**src/rtl/cpu_bus_router.sv**
```systemverilog
// Read-path router between the CPU bus and N memory-mapped slaves: window decode,
// ready-handshake stalling, and bus-error reporting for unmapped or silent slaves.
module cpu_bus_router #(
    parameter int N_SLV   = 6,
    parameter int ADDR_W  = 32,
    parameter int DATA_W  = 32,
    parameter logic [N_SLV*ADDR_W-1:0] BASE = {32'h1FC08000, 32'h1FC09100, 32'h1FC09000,
                                               32'h1FE00000, 32'h1FC04000, 32'h1FC00000},
    parameter logic [N_SLV*ADDR_W-1:0] MASK = {32'h1FFFF000, 32'h1FFFFF00, 32'h1FFFFF00,
                                               32'h1FE00000, 32'h1FFFC000, 32'h1FFFC000},
    parameter int TIMEOUT = 255
) (
    input  logic                    clk,
    input  logic                    rst,
    input  logic [ADDR_W-1:0]       addrBus,
    input  logic                    masterEN,
    output logic [DATA_W-1:0]       dataToCPU,
    output logic                    busStall,
    output logic                    busErr,
    output logic [ADDR_W-1:0]       errAddr,
    output logic [7:0]              errCnt,
    input  logic                    errClr,
    output logic [N_SLV-1:0]        slvEN,
    input  logic [N_SLV*DATA_W-1:0] slvData,
    input  logic [N_SLV-1:0]        slvReady
);

    localparam int IDX_W = (N_SLV > 1) ? $clog2(N_SLV) : 1;
    localparam logic [15:0] LAST_WAIT = 16'(TIMEOUT - 1);

    typedef enum logic [1:0] {IDLE, WAIT, ERR} routerState;

    routerState          state, nextState;
    logic [N_SLV-1:0]    hit;
    logic                hitAny;
    logic [IDX_W-1:0]    hitIdx;
    logic [IDX_W-1:0]    sel;
    logic [ADDR_W-1:0]   reqAddr;
    logic [15:0]         waitCnt;
    logic                selReady;
    logic [DATA_W-1:0]   selData;
    logic                timedOut;

    always_comb begin
        for (int i = 0; i < N_SLV; i++) begin
            hit[i] = (addrBus & MASK[i*ADDR_W +: ADDR_W]) == BASE[i*ADDR_W +: ADDR_W];
        end
    end

    // Walk downwards so the lowest-indexed matching window is the one left standing.
    always_comb begin
        hitAny = |hit;
        hitIdx = '0;
        for (int i = N_SLV - 1; i >= 0; i--) begin
            if (hit[i]) begin
                hitIdx = IDX_W'(i);
            end
        end
    end

    assign selReady = slvReady[sel];
    assign selData  = slvData[int'(sel)*DATA_W +: DATA_W];
    assign timedOut = (waitCnt == LAST_WAIT);

    // Outputs are gated by rst so a reset mid-transaction releases the bus at once.
    always_comb begin
        nextState = state;
        slvEN     = '0;
        busStall  = 1'b0;
        busErr    = 1'b0;
        dataToCPU = '0;
        case (state)
            IDLE: begin
                if (masterEN) begin
                    busStall = 1'b1;
                    if (hitAny) begin
                        slvEN[hitIdx] = 1'b1;
                        nextState     = WAIT;
                    end else begin
                        nextState = ERR;
                    end
                end
            end
            WAIT: begin
                slvEN[sel] = 1'b1;
                if (selReady) begin
                    dataToCPU = selData;
                    nextState = IDLE;
                end else if (timedOut) begin
                    busErr    = 1'b1;
                    nextState = IDLE;
                end else begin
                    busStall  = 1'b1;
                    dataToCPU = selData;
                end
            end
            ERR: begin
                busErr    = 1'b1;
                nextState = IDLE;
            end
            default: nextState = IDLE;
        endcase
        if (rst) begin
            slvEN     = '0;
            busStall  = 1'b0;
            busErr    = 1'b0;
            dataToCPU = '0;
        end
    end

    always_ff @(posedge clk or posedge rst) begin
        if (rst) begin
            state   <= IDLE;
            sel     <= '0;
            reqAddr <= '0;
            waitCnt <= '0;
        end else begin
            state   <= nextState;
            waitCnt <= (state == WAIT) ? waitCnt + 16'd1 : 16'd0;
            if (state == IDLE && masterEN) begin
                reqAddr <= addrBus;
                if (hitAny) begin
                    sel <= hitIdx;
                end
            end
        end
    end

    // A clear wins over a simultaneous error so software never misses a reset of the count.
    always_ff @(posedge clk or posedge rst) begin
        if (rst) begin
            errAddr <= '0;
            errCnt  <= '0;
        end else begin
            if (busErr) begin
                errAddr <= reqAddr;
            end
            if (errClr) begin
                errCnt <= '0;
            end else if (busErr && errCnt != 8'hFF) begin
                errCnt <= errCnt + 8'd1;
            end
        end
    end

endmodule

```
**config.mk**
```make
export PLATFORM = asap7
export DESIGN_NAME = cpu_bus_router
export DESIGN_NICKNAME = d
export VERILOG_FILES = /design/src/rtl/cpu_bus_router.sv
export SDC_FILE = /design/constraint.sdc
export NUM_CORES = 1
export LEC_CHECK = 0
export ABC_AREA = 1
export ABC_CLOCK_PERIOD_IN_PS = 574
export BUFFER_PORTS_ARGS = -buffer_cell BUFx2_ASAP7_75t_R
export CORE_UTILIZATION = 40
export CORNER = WC
export DETAILED_ROUTE_END_ITERATION = 12
export GPL_TIMING_DRIVEN = 0
export HOLD_SLACK_MARGIN = 8.0
export PLACE_DENSITY = 0.69
export SLEW_MARGIN = 20
export SYNTH_ARGS = -nofsm -noshare
export SYNTH_HDL_FRONTEND = slang
export SYNTH_SLANG_ARGS = --single-unit
export TNS_END_PERCENT = 100
```
**constraint.sdc**
```tcl
# times in ps, capacitances in fF
create_clock -name clk -period 574 [get_ports clk]
set_input_delay 57.4 -clock clk [delete_from_list [all_inputs] [get_ports clk]]
set_output_delay 57.4 -clock clk [all_outputs]
set_load 5 [all_outputs]
```
* After elaboration in Yosys (flattened, before gate mapping)
Cells that the tools add are included.
Storage, ports and cells: flip-flop bits (word level) 93, output and inout bits 80
Operators by class: $add $sub $neg 2, mux-type cells 37, reduce and logical (&&, ||, !) cells 9, shift operators 1, magnitude comparators 4, equality and inequality tests 12
Operators by type and width (number):
- $shiftx 192x9->32 | 1
- $mux 32 | 4
- $eq 21x21->1 const B | 2
- $eq 15x15->1 const B | 2
- $mux 3 | 6
- $mux 6 | 3
- $eq 17x17->1 const B | 1
- $add 16x1->16 const B | 1
- $eq 16x8->1 const B | 1
- $mux 16 | 1
- $mux 8 | 2
- $pmux 6 s2 | 1
- $mux 1 | 10
- $add 8x1->8 const B | 1
- $eq 8x8->1 const B | 1
- $lt 3x4->1 const B | 2
- $mux 2 | 4
- $ne 8x8->1 const B | 1
- $demux 1 s3 | 2
- $ge 3x1->1 const B | 2
- $reduce_or 6->1 | 1
- $logic_and 1x1->1 | 4
- $pmux 1 s2 | 2
- $pmux 2 s2 | 1
- other kinds (8) | 9

* Depth between registers and ports, before layout
Gate-level depths: netlist (run 1).
word-level depth 15, mapped depth 11, gate-level depth less buffers 10

* Least setup slack after synthesis (run 1)
No wires, ideal clock.
path type input to register, from in rst, to reg errCnt[7], data required time 539.3 ps, cell stages on the path 10, path slack 44.0 ps, arrival time 495.3 ps, setup time 34.7 ps, path through BUFx6f -> INVx6 -> AND2x2 -> OA21x2 -> INVx1 -> AOI21x1 -> INVx4 -> BUFx6f -> NOR2x1 -> OA21x2
Between the ends: cells in the longest elaborated chain, start to end 3
Ends and longest elaborated chain:
- start, declared | line 14 | input logic rst,
- $mux 1 | line 103 | if (rst) begin
- via busErr | line 19 | output logic busErr,
- $logic_and 1x1->1 | line 140 | end else if (busErr && errCnt != 8'hFF) begin
- $reduce_bool 2->1 (no line)
- end signal, assigned | line 141 | errCnt <= errCnt + 8'd1;
- end, declared | line 21 | output logic [7:0] errCnt,
The timed path passes the listed nets, and every way through them passes these cells. A chain may end at the register's enable or synchronous reset.

* Worst setup path in the final report (run 1)
from reg sel[2], to out dataToCPU[10]
Between the ends: cells in the longest elaborated chain, start to end 5, elaborated cells between the ends (all ways) 7, classes of those cells shift (1); mux (6)
Ends and longest elaborated chain:
- start, declared | line 37 | logic [IDX_W-1:0] sel;
- start signal, assigned | line 123 | sel <= hitIdx;
- $shiftx 192x9->32 or $bmux 1 s3 (tied branches) | line 62, 61
- $mux 32 or $mux 1 (tied branches) | line 89, 61
- $mux 32 (*) | line 86 | if (selReady) begin
- $mux 32 (*) | line 72 | case (state)
- $mux 32 (*) | line 103
- end, declared | line 17 | output logic [DATA_W-1:0] dataToCPU,
Mark *: on every way between the ends. The rest lies on a longest branch, timed or not. The select of a mux whose other input is x is not followed.

==> results of run 1 <==
## Yosys cell counts, types with 2 or more instances
library cell	count	share of area, %
AND2x2	8	0.72
AND3x1	20	1.8
AND4x1	2	0.21
AO21x1	80	7.2
AO21x2	28	2.9
AO22x1	64	8.6
AOI21x1	43	5.2
BUFx2	44	3.3
BUFx3	3	0.27
BUFx6f	5	0.75
DFFASRHQNx1	93	36
INVx1	77	3.5
INVx6	2	0.24
NAND2x1	44	4.0
NAND2x2	2	0.30
NAND3x1	6	0.99
NOR2x1	134	12
NOR2x2	2	0.30
NOR3x1	2	0.33
OA21x2	75	7.9
OAI21x1	18	2.2
OR3x1	3	0.27
## state kept, by name, summed over array words and instances (netlist names)
register and cells:
errAddr 32, errCnt 8, reqAddr 32, sel 3, state 2, waitCnt 16
## cell usage in the layout (no fill, tap or decap), types with 2 or more instances in the layout
master       instances
AND2x2               7
AND2x4               2
AND3x1              20
AND4x1               2
AO21x1              80
AO21x2              28
AO22x1              64
AOI21x1             43
BUFx12f              5
BUFx2              378
BUFx3               30
BUFx4                9
BUFx4f               4
BUFx6f              34
DFFASRHQNx1         93
INVx1               75
INVx2                3
INVx5                2
NAND2x1             41
NAND2x2              5
NAND3x1              5
NOR2x1             108
NOR2x2              28
NOR3x1               2
OA21x2              75
OAI21x1             18
OR3x1                3
TIEHIx1             93
## power groups by stage
stage	registers [uW]	logic, uW	clock network, uW
3_3_place_gp	146	132	0
6_report	143	142	83.0
4_1_cts	143	139	84.3
3_5_place_dp	146	133	0
5_1_grt	144	149	89.0
2_1_floorplan	145	88.8	0
## repair_timing
action                                 4_1_cts  5_1_grt
resized for setup                           95       69
setup endpoints to repair                   35       39
hold buffers                                40       14
endpoints found under the hold margin       37       14
setup buffers                               18       11
pin swaps                                    5        7
gates cloned                                 4        0
## layout make-up
| cell class | count | area, um2 | area share, % |
|---|---|---|---|
| Sequential cell | 93 | 35.3 | 25.0 |
| Inverter | 81 | 3.81 | 2.70 |
| Clock buffer | 11 | 1.17 | 0.828 |
| Buffer | 52 | 5.16 | 3.66 |
| Timing Repair Buffer | 398 | 31.7 | 22.5 |
| Multi-Input combinational cell | 535 | 55.8 | 39.6 |
| Tap cell | 114 | 3.32 | 2.36 |
| Clock inverter | 4 | 0.598 | 0.424 |
| Tie cell | 93 | 4.07 | 2.89 |
## metal layers
layer,GRT usage [%],share of wire [%]
M2,24.9,33
M3,22.4,46
M4,3.93,16
M5,4.29,5.5
M6,0,0
M7,0,0
## path summary, 6_finish.rpt
kind	start	end	slack (ps)	cells past startpoint
setup reg to reg	sel[0]	errAddr[0]	57	13
hold / removal	rst	state[0]	5	2
hold reg to reg	waitCnt[7]	waitCnt[7]	86	1
setup / recovery	sel[2]	dataToCPU[10]	-9	10
min in group clk	addrBus[16]	reqAddr[16]	15	3
max in group asynchronous	rst	waitCnt[3]	496	2
## worst max-delay path, stage by stage, from the launching register on
cell and delay [ps]:
DFFASRHQNx1 113, BUFx3 42, AND2x4 34, NAND3x2 25
NAND3x1 24, AOI21x1 35, NAND2x2 25, BUFx6f 39
BUFx12f 34, NOR2x2 20, BUFx6f 32
## kinds of logic (layout without fill, tap and decap cells)
family / after synthesis / count (layout) / synth area share (%)
AOI/OAI and AO/OA: 309 / 309 / 34.1
and+or+nand+nor: 225 / 225 / 21.2
buffers and inverters: 133 / 546 / 8.18
DFF: 93 / 93 / 36.3
other: 1 / 93 / 0.0450
xor gates and xnor gates: 1 / 1 / 0.165
## metrics by stage
stage / setup TNS [ps] / std cells / hold slack (ps)
5_1_grt: -832 / 1381 / 9.87
2_1_floorplan: 0 / 854 / 68.0
3_5_place_dp: 0 / 1279 / 85.9
4_1_cts: -361 / 1356 / 8.30
6_report: -148 / 1381 / 4.60
3_3_place_gp: 0 / 1279 / 86.7
==> run metrics, run 1 <==
status=complete, but fails checks; failing checks=setup timing; Die ar.=309 um2; worst-path fanout max=5; share of cells above drive strength 1=48.8%; Initial Util=40.6%; CTS tree=done; Die X=17.6 um; pre-CTS WS=9.02 ps; Rel. slew slack=27.7%; M4 wire length=468 um; CP Capture Type=primary output; largest net degree at the start of global routing=97; FMAX=1720 MHz; crit path DAT=526 ps; fin nets=1,497; internal power=229 uW; deepest clock path buffer count=2; Pre-antenna DRT Iters=4; minimum clock period=583 ps; combinational share of power=38.6%; cell area after synthesis=97.2 um2; Net Sw Frac=37.1%; Core Area=239 um2; num rows=57; M3 wire len=1.37 mm; synth unique cells=29; First DRT Iteration DRCs=142; Fillers=1,299; Placed Area=127 um2; Post-synth top flop=DFFASRHQNx1; worst endpoint required time=517 ps; WS Path Type=flip-flop to primary output; final core occ=58.9%; hpwl dp=2.35 mm; Avg WL per Cell=2.16 um; GPL Wtd Cong=0.551; register area share after synthesis=36.3%; design area=141 um2; Seq cells post-synth=93; H-tree depth=3; pwr/cell area=2610 mW/mm2; Post-Route Skew=6.92 ps; Clk pin slew, worst setup/hold paths=40 ps; total power after layout=368 uW; Worst-Margin Slew=231 ps; Final period util=102%; CTS buffer count=9; Fin. Hold Viols=0; sequential power share=38.9%; P_leak=1.78 uW; port buffer count=311; Mean Syn Cell Area=0.128 um2; Yosys warning count=1; Via density=6.56; clock share of power=22.6%; Psw=137 uW; Clock Latency Late Sink=96 ps; Final Setup Violations=31; final slew viol count=0; startpoint types=flip-flop; clk sink count=93; number of global-route vias before repair=8,434; Mapped Cells=762; RSZ-0062 raised after global routing=true; Total Wirelength=2.98 mm; first-pass GRT wire length=4.39 mm; Inserted Diodes=0; Die Height=17.6 um; Max Cap Viol=0; DRC viols=0; # IOs=314; Root Buffer=BUFx4; hold crit path type=primary input to async pin; DRT M2 WL=976 um; Max IR drop VDD=0.00139 V; via count=9,061; final worst slack=-9.05 ps; area grow syn2layout=45.0%; gr ovfl total=0; GR Util All Layers=11.3%; Async SR Flop Fraction=100%; Final ANT Viol Nets=0
No activity file was read; power rests on OpenSTA's default activity.
==> run 2, diff against run 1 <==
--- a/config.mk
+++ b/config.mk
@@ -6,7 +6,7 @@
 export NUM_CORES = 1
 export LEC_CHECK = 0
 export ABC_AREA = 1
-export ABC_CLOCK_PERIOD_IN_PS = 574
+export ABC_CLOCK_PERIOD_IN_PS = 674
 export BUFFER_PORTS_ARGS = -buffer_cell BUFx2_ASAP7_75t_R
 export CORE_UTILIZATION = 40
 export CORNER = WC
@@ -14,6 +14,7 @@
 export GPL_TIMING_DRIVEN = 0
 export HOLD_SLACK_MARGIN = 8.0
 export PLACE_DENSITY = 0.69
+export REMOVE_ABC_BUFFERS = 1
 export SLEW_MARGIN = 20
 export SYNTH_ARGS = -nofsm -noshare
 export SYNTH_HDL_FRONTEND = slang
==> constraint.sdc (replaced) <==
# times in ps, capacitances in fF
create_clock -name clk -period 674 [get_ports clk]
set_input_delay 33.7 -clock clk [delete_from_list [all_inputs] [get_ports clk]]
set_output_delay 33.7 -clock clk [all_outputs]
set_load 5 [all_outputs]
==> run 2 against run 1 <==
Net effect: the flow now finishes without violations; sequential power shrank 15%; flip-flop and latch count is the same; register-to-register slack gained 12 ps; critical endpoint unchanged.
==> run metrics, run 2 (synthesized netlist as in run 1, its figures left out) <==
CP Capture Type=primary output; H-tree depth=3; most frequent cells in the layout=BUFx2 (401), NOR2x1 (131), DFFASRHQNx1 (93), TIEHIx1 (93), AO21x1 (80); crit path DAT=621 ps; Final period util=97.1%; total power after layout=328 uW; Fin Hold WS=14.0 ps; pwr/cell area=2320 mW/mm2; gr ovfl total=0; hold crit path type=primary input to flip-flop; Core Area=239 um2; FMAX=1530 MHz; Placed Area=128 um2; Fin. Hold Viols=0; M4 wire length=341 um; Initial Util=40.6%; CTS buffer count=9; status=completed; Root Buffer=BUFx4; fin nets=1,510; minimum clock period=654 ps; CTS tree=done; Rel. slew slack=52.1%; DRT M2 WL=986 um; Fillers=1,334; Total Wirelength=2.85 mm; largest net degree at the start of global routing=97; Post-Route Skew=7.60 ps; Final ANT Viol Nets=0; M3 wire len=1.27 mm; Pre-antenna DRT Iters=4; Avg WL per Cell=2.04 um; Cell Chain, Critical Path=BUFx3 > AND2x2 > BUFx10 > NAND3x2 > NAND3x1 > AOI21x1 > NAND2x2 > BUFx4f > BUFx6f > BUFx4f > NOR2x1 > BUFx3; worst endpoint required time=640 ps; area grow syn2layout=45.2%; P_leak=1.69 uW; Clk pin slew, worst setup/hold paths=50 ps; final slew viol count=0; Largest regs=errAddr x32, reqAddr x32, waitCnt x16; Max Cap Viol=0; GR Util All Layers=10.8%; number of global-route vias before repair=8,379; Die Height=17.6 um; crit-path max cell delay=110 ps; Via density=6.51; clk sink count=93; DRC viols=0; Inserted Diodes=0; GPL Wtd Cong=0.596; most common cell after layout, fill and taps aside=BUFx2; design area=141 um2; hpwl dp=2.17 mm; First DRT Iteration DRCs=135; port buffer count=313; Max IR drop VDD=0.00144 V; slowest stage cell, crit path=DFFASRHQNx1; Die X=17.6 um; num rows=57; Worst-Margin Slew=153 ps; deepest clock path buffer count=2; Final Setup Violations=0; first-pass GRT wire length=4.28 mm; share of cells above drive strength 1=47.4%; Die ar.=309 um2; startpoint types=flip-flop; final core occ=58.9%; Clock Latency Late Sink=100 ps; WS Path Type=flip-flop to primary output; # IOs=314; worst-path fanout max=19; via count=9,078
==> run 2: stage by stage <==
stage | TNS, ps | setup slack, ps | std cells
finish | 0 | 19.7 | 1395
CTS | 0 | 0.183 | 1377
detailed placement | 0 | 29.0 | 1269
floorplan | -31982 | -500 | 802
global route | -0.0626 | -0.0626 | 1395
global placement | -53848 | -820 | 1229
==> run 2: final timing paths <==
kind / slack [ps] / to / start / depth (start not counted)
hold / removal: 14 / reqAddr[20] / addrBus[20] / 4
setup reg to reg: 70 / errAddr[11] / sel[0] / 13
hold reg to reg: 84 / waitCnt[7] / waitCnt[7] / 1
min in group asynchronous: 21 / waitCnt[11] / rst / 4
max in group asynchronous: 483 / reqAddr[12] / rst / 6
setup / recovery: 20 / dataToCPU[10] / sel[2] / 12
==> run 2: worst max-delay path: cells and delay by family (launching register included) <==
family,cells,cell delay (ps)
flip-flops,1,110
buffers and inverters,6,230
AO/OA/AOI/OAI,1,36
AND/OR/NAND/NOR,5,136
==> run 2: final cells by class <==
cell class	instances	area (um2)	area share, %
multi-input cells	535	54.4	38.5
repair buffers	462	37.4	26.5
flip-flops and latches	93	35.3	25.0
tie cells	93	4.07	2.88
inverters	81	3.97	2.81
well taps	114	3.32	2.36
clock inverters	7	1.74	1.23
clock buffers	9	0.919	0.651
repair inverters	1	0.0875	0.0620
==> run 2: routing by layer <==
layer | vias to the layer above | track usage (%) | share of wire, %
M2 | 4703 | 24.7 | 35
M5 | 0 | 5.27 | 8.5
M7 | - | 0 | 0
M6 | 0 | 0 | 0
M1 | 3500 | - | -
M3 | 654 | 20.3 | 45
M4 | 221 | 3.31 | 12
==> run 2: power by group <==
| part | switching (uW) | internal [uW] | leakage (uW) | total [uW] |
|---|---|---|---|---|
| logic | 63.5 | 60.7 | 1.46 | 126 |
| registers | 8.32 | 113 | 0.199 | 122 |
| clock network | 53.3 | 26.9 | 0.0315 | 80.2 |
==> run 2: what timing repair did <==
item,CTS,global route
endpoints found under the setup margin,29,19
pin swaps,2,6
gates cloned,1,0
resized for setup,2,22
hold buffers,84,7
setup buffers,7,7
endpoints found under the hold margin,49,37
==> run 3, diff against run 2 <==
--- a/config.mk
+++ b/config.mk
@@ -6,14 +6,14 @@
 export NUM_CORES = 1
 export LEC_CHECK = 0
 export ABC_AREA = 1
-export ABC_CLOCK_PERIOD_IN_PS = 674
+export ABC_CLOCK_PERIOD_IN_PS = 565
 export BUFFER_PORTS_ARGS = -buffer_cell BUFx2_ASAP7_75t_R
 export CORE_UTILIZATION = 40
 export CORNER = WC
 export DETAILED_ROUTE_END_ITERATION = 12
 export GPL_TIMING_DRIVEN = 0
 export HOLD_SLACK_MARGIN = 8.0
-export PLACE_DENSITY = 0.69
+export PLACE_DENSITY = 0.71
 export REMOVE_ABC_BUFFERS = 1
 export SLEW_MARGIN = 20
 export SYNTH_ARGS = -nofsm -noshare
==> constraint.sdc (replaced) <==
# times in ps, capacitances in fF
create_clock -name clk -period 565 [get_ports clk]
set_input_delay 28.25 -clock clk [delete_from_list [all_inputs] [get_ports clk]]
set_output_delay 28.25 -clock clk [all_outputs]
set_load 5 [all_outputs]
==> run 3 against run 2 <==
Net effect: the flow now finishes with violations (setup timing); design area increased by 4.9%; core utilization increased by 2.9 points; total power increased by 20%; non-clock buffer count increased by 38; global-route usage increased by 0.61 points; register-to-register slack got worse by 51 ps; clock power increased by 13%; combinational power increased by 24%; sequential share of layout area decreased by 1.2 points; largest cell class unchanged; largest power group unchanged.
==> run metrics, run 3 (synthesized netlist as in run 1, its figures left out) <==
Clk pin slew, worst setup/hold paths=46 ps; hold crit path type=primary input to async pin; First DRT Iteration DRCs=170; final worst slack=-32.6 ps; clk sink count=93; Cell Chain, Critical Path=BUFx6f > BUFx4f > BUFx6f > BUFx6f > BUFx12f > OA21x2 > OA21x2 > AO21x1 > AOI21x1 > NOR2x1 > BUFx3; deepest clock path buffer count=2; Worst-Margin Slew=132 ps; Via density=6.62; Die ar.=309 um2; WS Path Type=flip-flop to primary output; Final period util=106%; via count=9,501; port buffer count=313; Max IR drop VDD=0.00184 V; crit-path max cell delay=119 ps; RSZ-0062 raised after global routing=true; pwr/cell area=2650 mW/mm2; Pre-antenna DRT Iters=4; CP Capture Type=primary output; Max Cap Viol=0; Avg WL per Cell=2.07 um; CP bufs+invs=6; GR Util All Layers=11.4%; fin nets=1,551; minimum clock period=598 ps; Worst path most repeated cell=BUFx6f; failing checks=setup timing; # IOs=314; worst endpoint required time=537 ps; num rows=57; FMAX=1670 MHz; hpwl dp=2.18 mm; CTS tree=done; share of cells above drive strength 1=50.9%; first-pass GRT wire length=4.50 mm; startpoint types=flip-flop; pre-CTS WS=-72.7 ps; slowest stage cell, crit path=DFFASRHQNx1; Total Wirelength=2.97 mm; crit path DAT=569 ps; DRC viols=0; most frequent cells in the layout=BUFx2 (412), NOR2x1 (109), DFFASRHQNx1 (93), TIEHIx1 (93), AO21x1 (80); final core occ=61.8%; final slew viol count=0; largest net degree at the start of global routing=97; Die X=17.6 um; GPL Wtd Cong=0.625; Rel. slew slack=58.6%; most common cell after layout, fill and taps aside=BUFx2; Final ANT Viol Nets=0; area grow syn2layout=52.3%; Core Area=239 um2; gr ovfl total=0; Post-Route Skew=8.12 ps; Inserted Diodes=0; Final Setup Violations=32; Die Height=17.6 um; Root Buffer=BUFx4; Crit path max-delay family=buffers and inverters; Largest regs=errAddr x32, reqAddr x32, waitCnt x16; H-tree depth=3; P_leak=1.94 uW; worst-path fanout max=7; CTS buffer count=9; status=complete, but fails checks; number of global-route vias before repair=8,774; Fillers=1,258; total power after layout=392 uW; Initial Util=40.6%; Clock Latency Late Sink=100 ps; Fin. Hold Viols=0
## run 3: cell types whose count changed in the layout (fill, tap and decap cells not counted), moves of 2 or more
cell / before / now
BUFx6f: 19 / 47
NOR2x1: 131 / 109
NOR2x2: 5 / 27
BUFx2: 401 / 412
BUFx12f: 0 / 8
BUFx4f: 18 / 10
BUFx16f: 4 / 2
INVx1: 76 / 74
INVx4: 2 / 4
## run 3: timing repair
action                     in CTS  in global routing
resized for setup             129                 17
setup buffers                  30                 16
setup endpoints to repair      70                 38
hold endpoints to repair      132                 29
gates cloned                    4                  0
hold buffers                   95                  6
pin swaps                       8                 11
## run 3: layout make-up
| type | instances | area, um2 | share of cell area (%) |
|---|---|---|---|
| Multi-Input combinational cell | 536 | 55.9 | 37.8 |
| Timing Repair Buffer | 500 | 42.9 | 29.0 |
| Sequential cell | 93 | 35.3 | 23.8 |
| Tie cell | 93 | 4.07 | 2.75 |
| Inverter | 81 | 3.94 | 2.66 |
| Tap cell | 114 | 3.32 | 2.25 |
| Clock inverter | 7 | 1.44 | 0.975 |
| Clock buffer | 9 | 0.919 | 0.621 |
| Timing Repair inverter | 3 | 0.262 | 0.177 |
## run 3: per-layer routing
metal	wire, um	track usage (%)	vias up	part of all wire [%]
M1	-	-	3583	-
M7	0	0	-	0
M2	977	25.0	4993	33
M3	1360	22.0	696	46
M5	242	5.22	6	8.2
M6	0	0	0	0
M4	383	4.18	223	13
## run 3: worst register-to-register path, stage delays in order (launching register included)
cell and delay (ps):
DFFASRHQNx1 119, AND2x6 53, BUFx10 41, NAND3x1 34, BUFx2 35, BUFx2 25
NAND2x1 14, OAI21x1 22, AOI21x1 25, BUFx6f 42, INVx4 52, AO21x2 57
## run 3: final timing paths
check,end,cells past startpoint,slack (ps),startpoint
min reg2reg,waitCnt[7],1,85,waitCnt[7]
max,dataToCPU[18],11,-33,sel[0]
max in group asynchronous,errAddr[31],5,438,rst
min,sel[1],4,14,rst
max reg2reg,errAddr[22],11,18,sel[2]
min in group clk,reqAddr[14],5,20,masterEN
## run 3: stage by stage
| step | setup TNS (ps) | area, um2 | cells | hold WS (ps) |
|---|---|---|---|---|
| 2_1_floorplan | -42763 | 97.0 | 802 | 33.3 |
| 5_1_grt | -1406 | 148 | 1436 | 9.08 |
| 6_report | -730 | 148 | 1436 | 13.5 |
| 4_1_cts | -791 | 145 | 1412 | 8.21 |
| 3_3_place_gp | -64547 | 123 | 1229 | 64.3 |
| 3_5_place_dp | -3574 | 128 | 1267 | 64.8 |
## run 3: power by group
part / internal (uW) / switching (uW)
registers: 135 / 9.94
clock network: 30.4 / 60.3
logic: 75.1 / 78.8
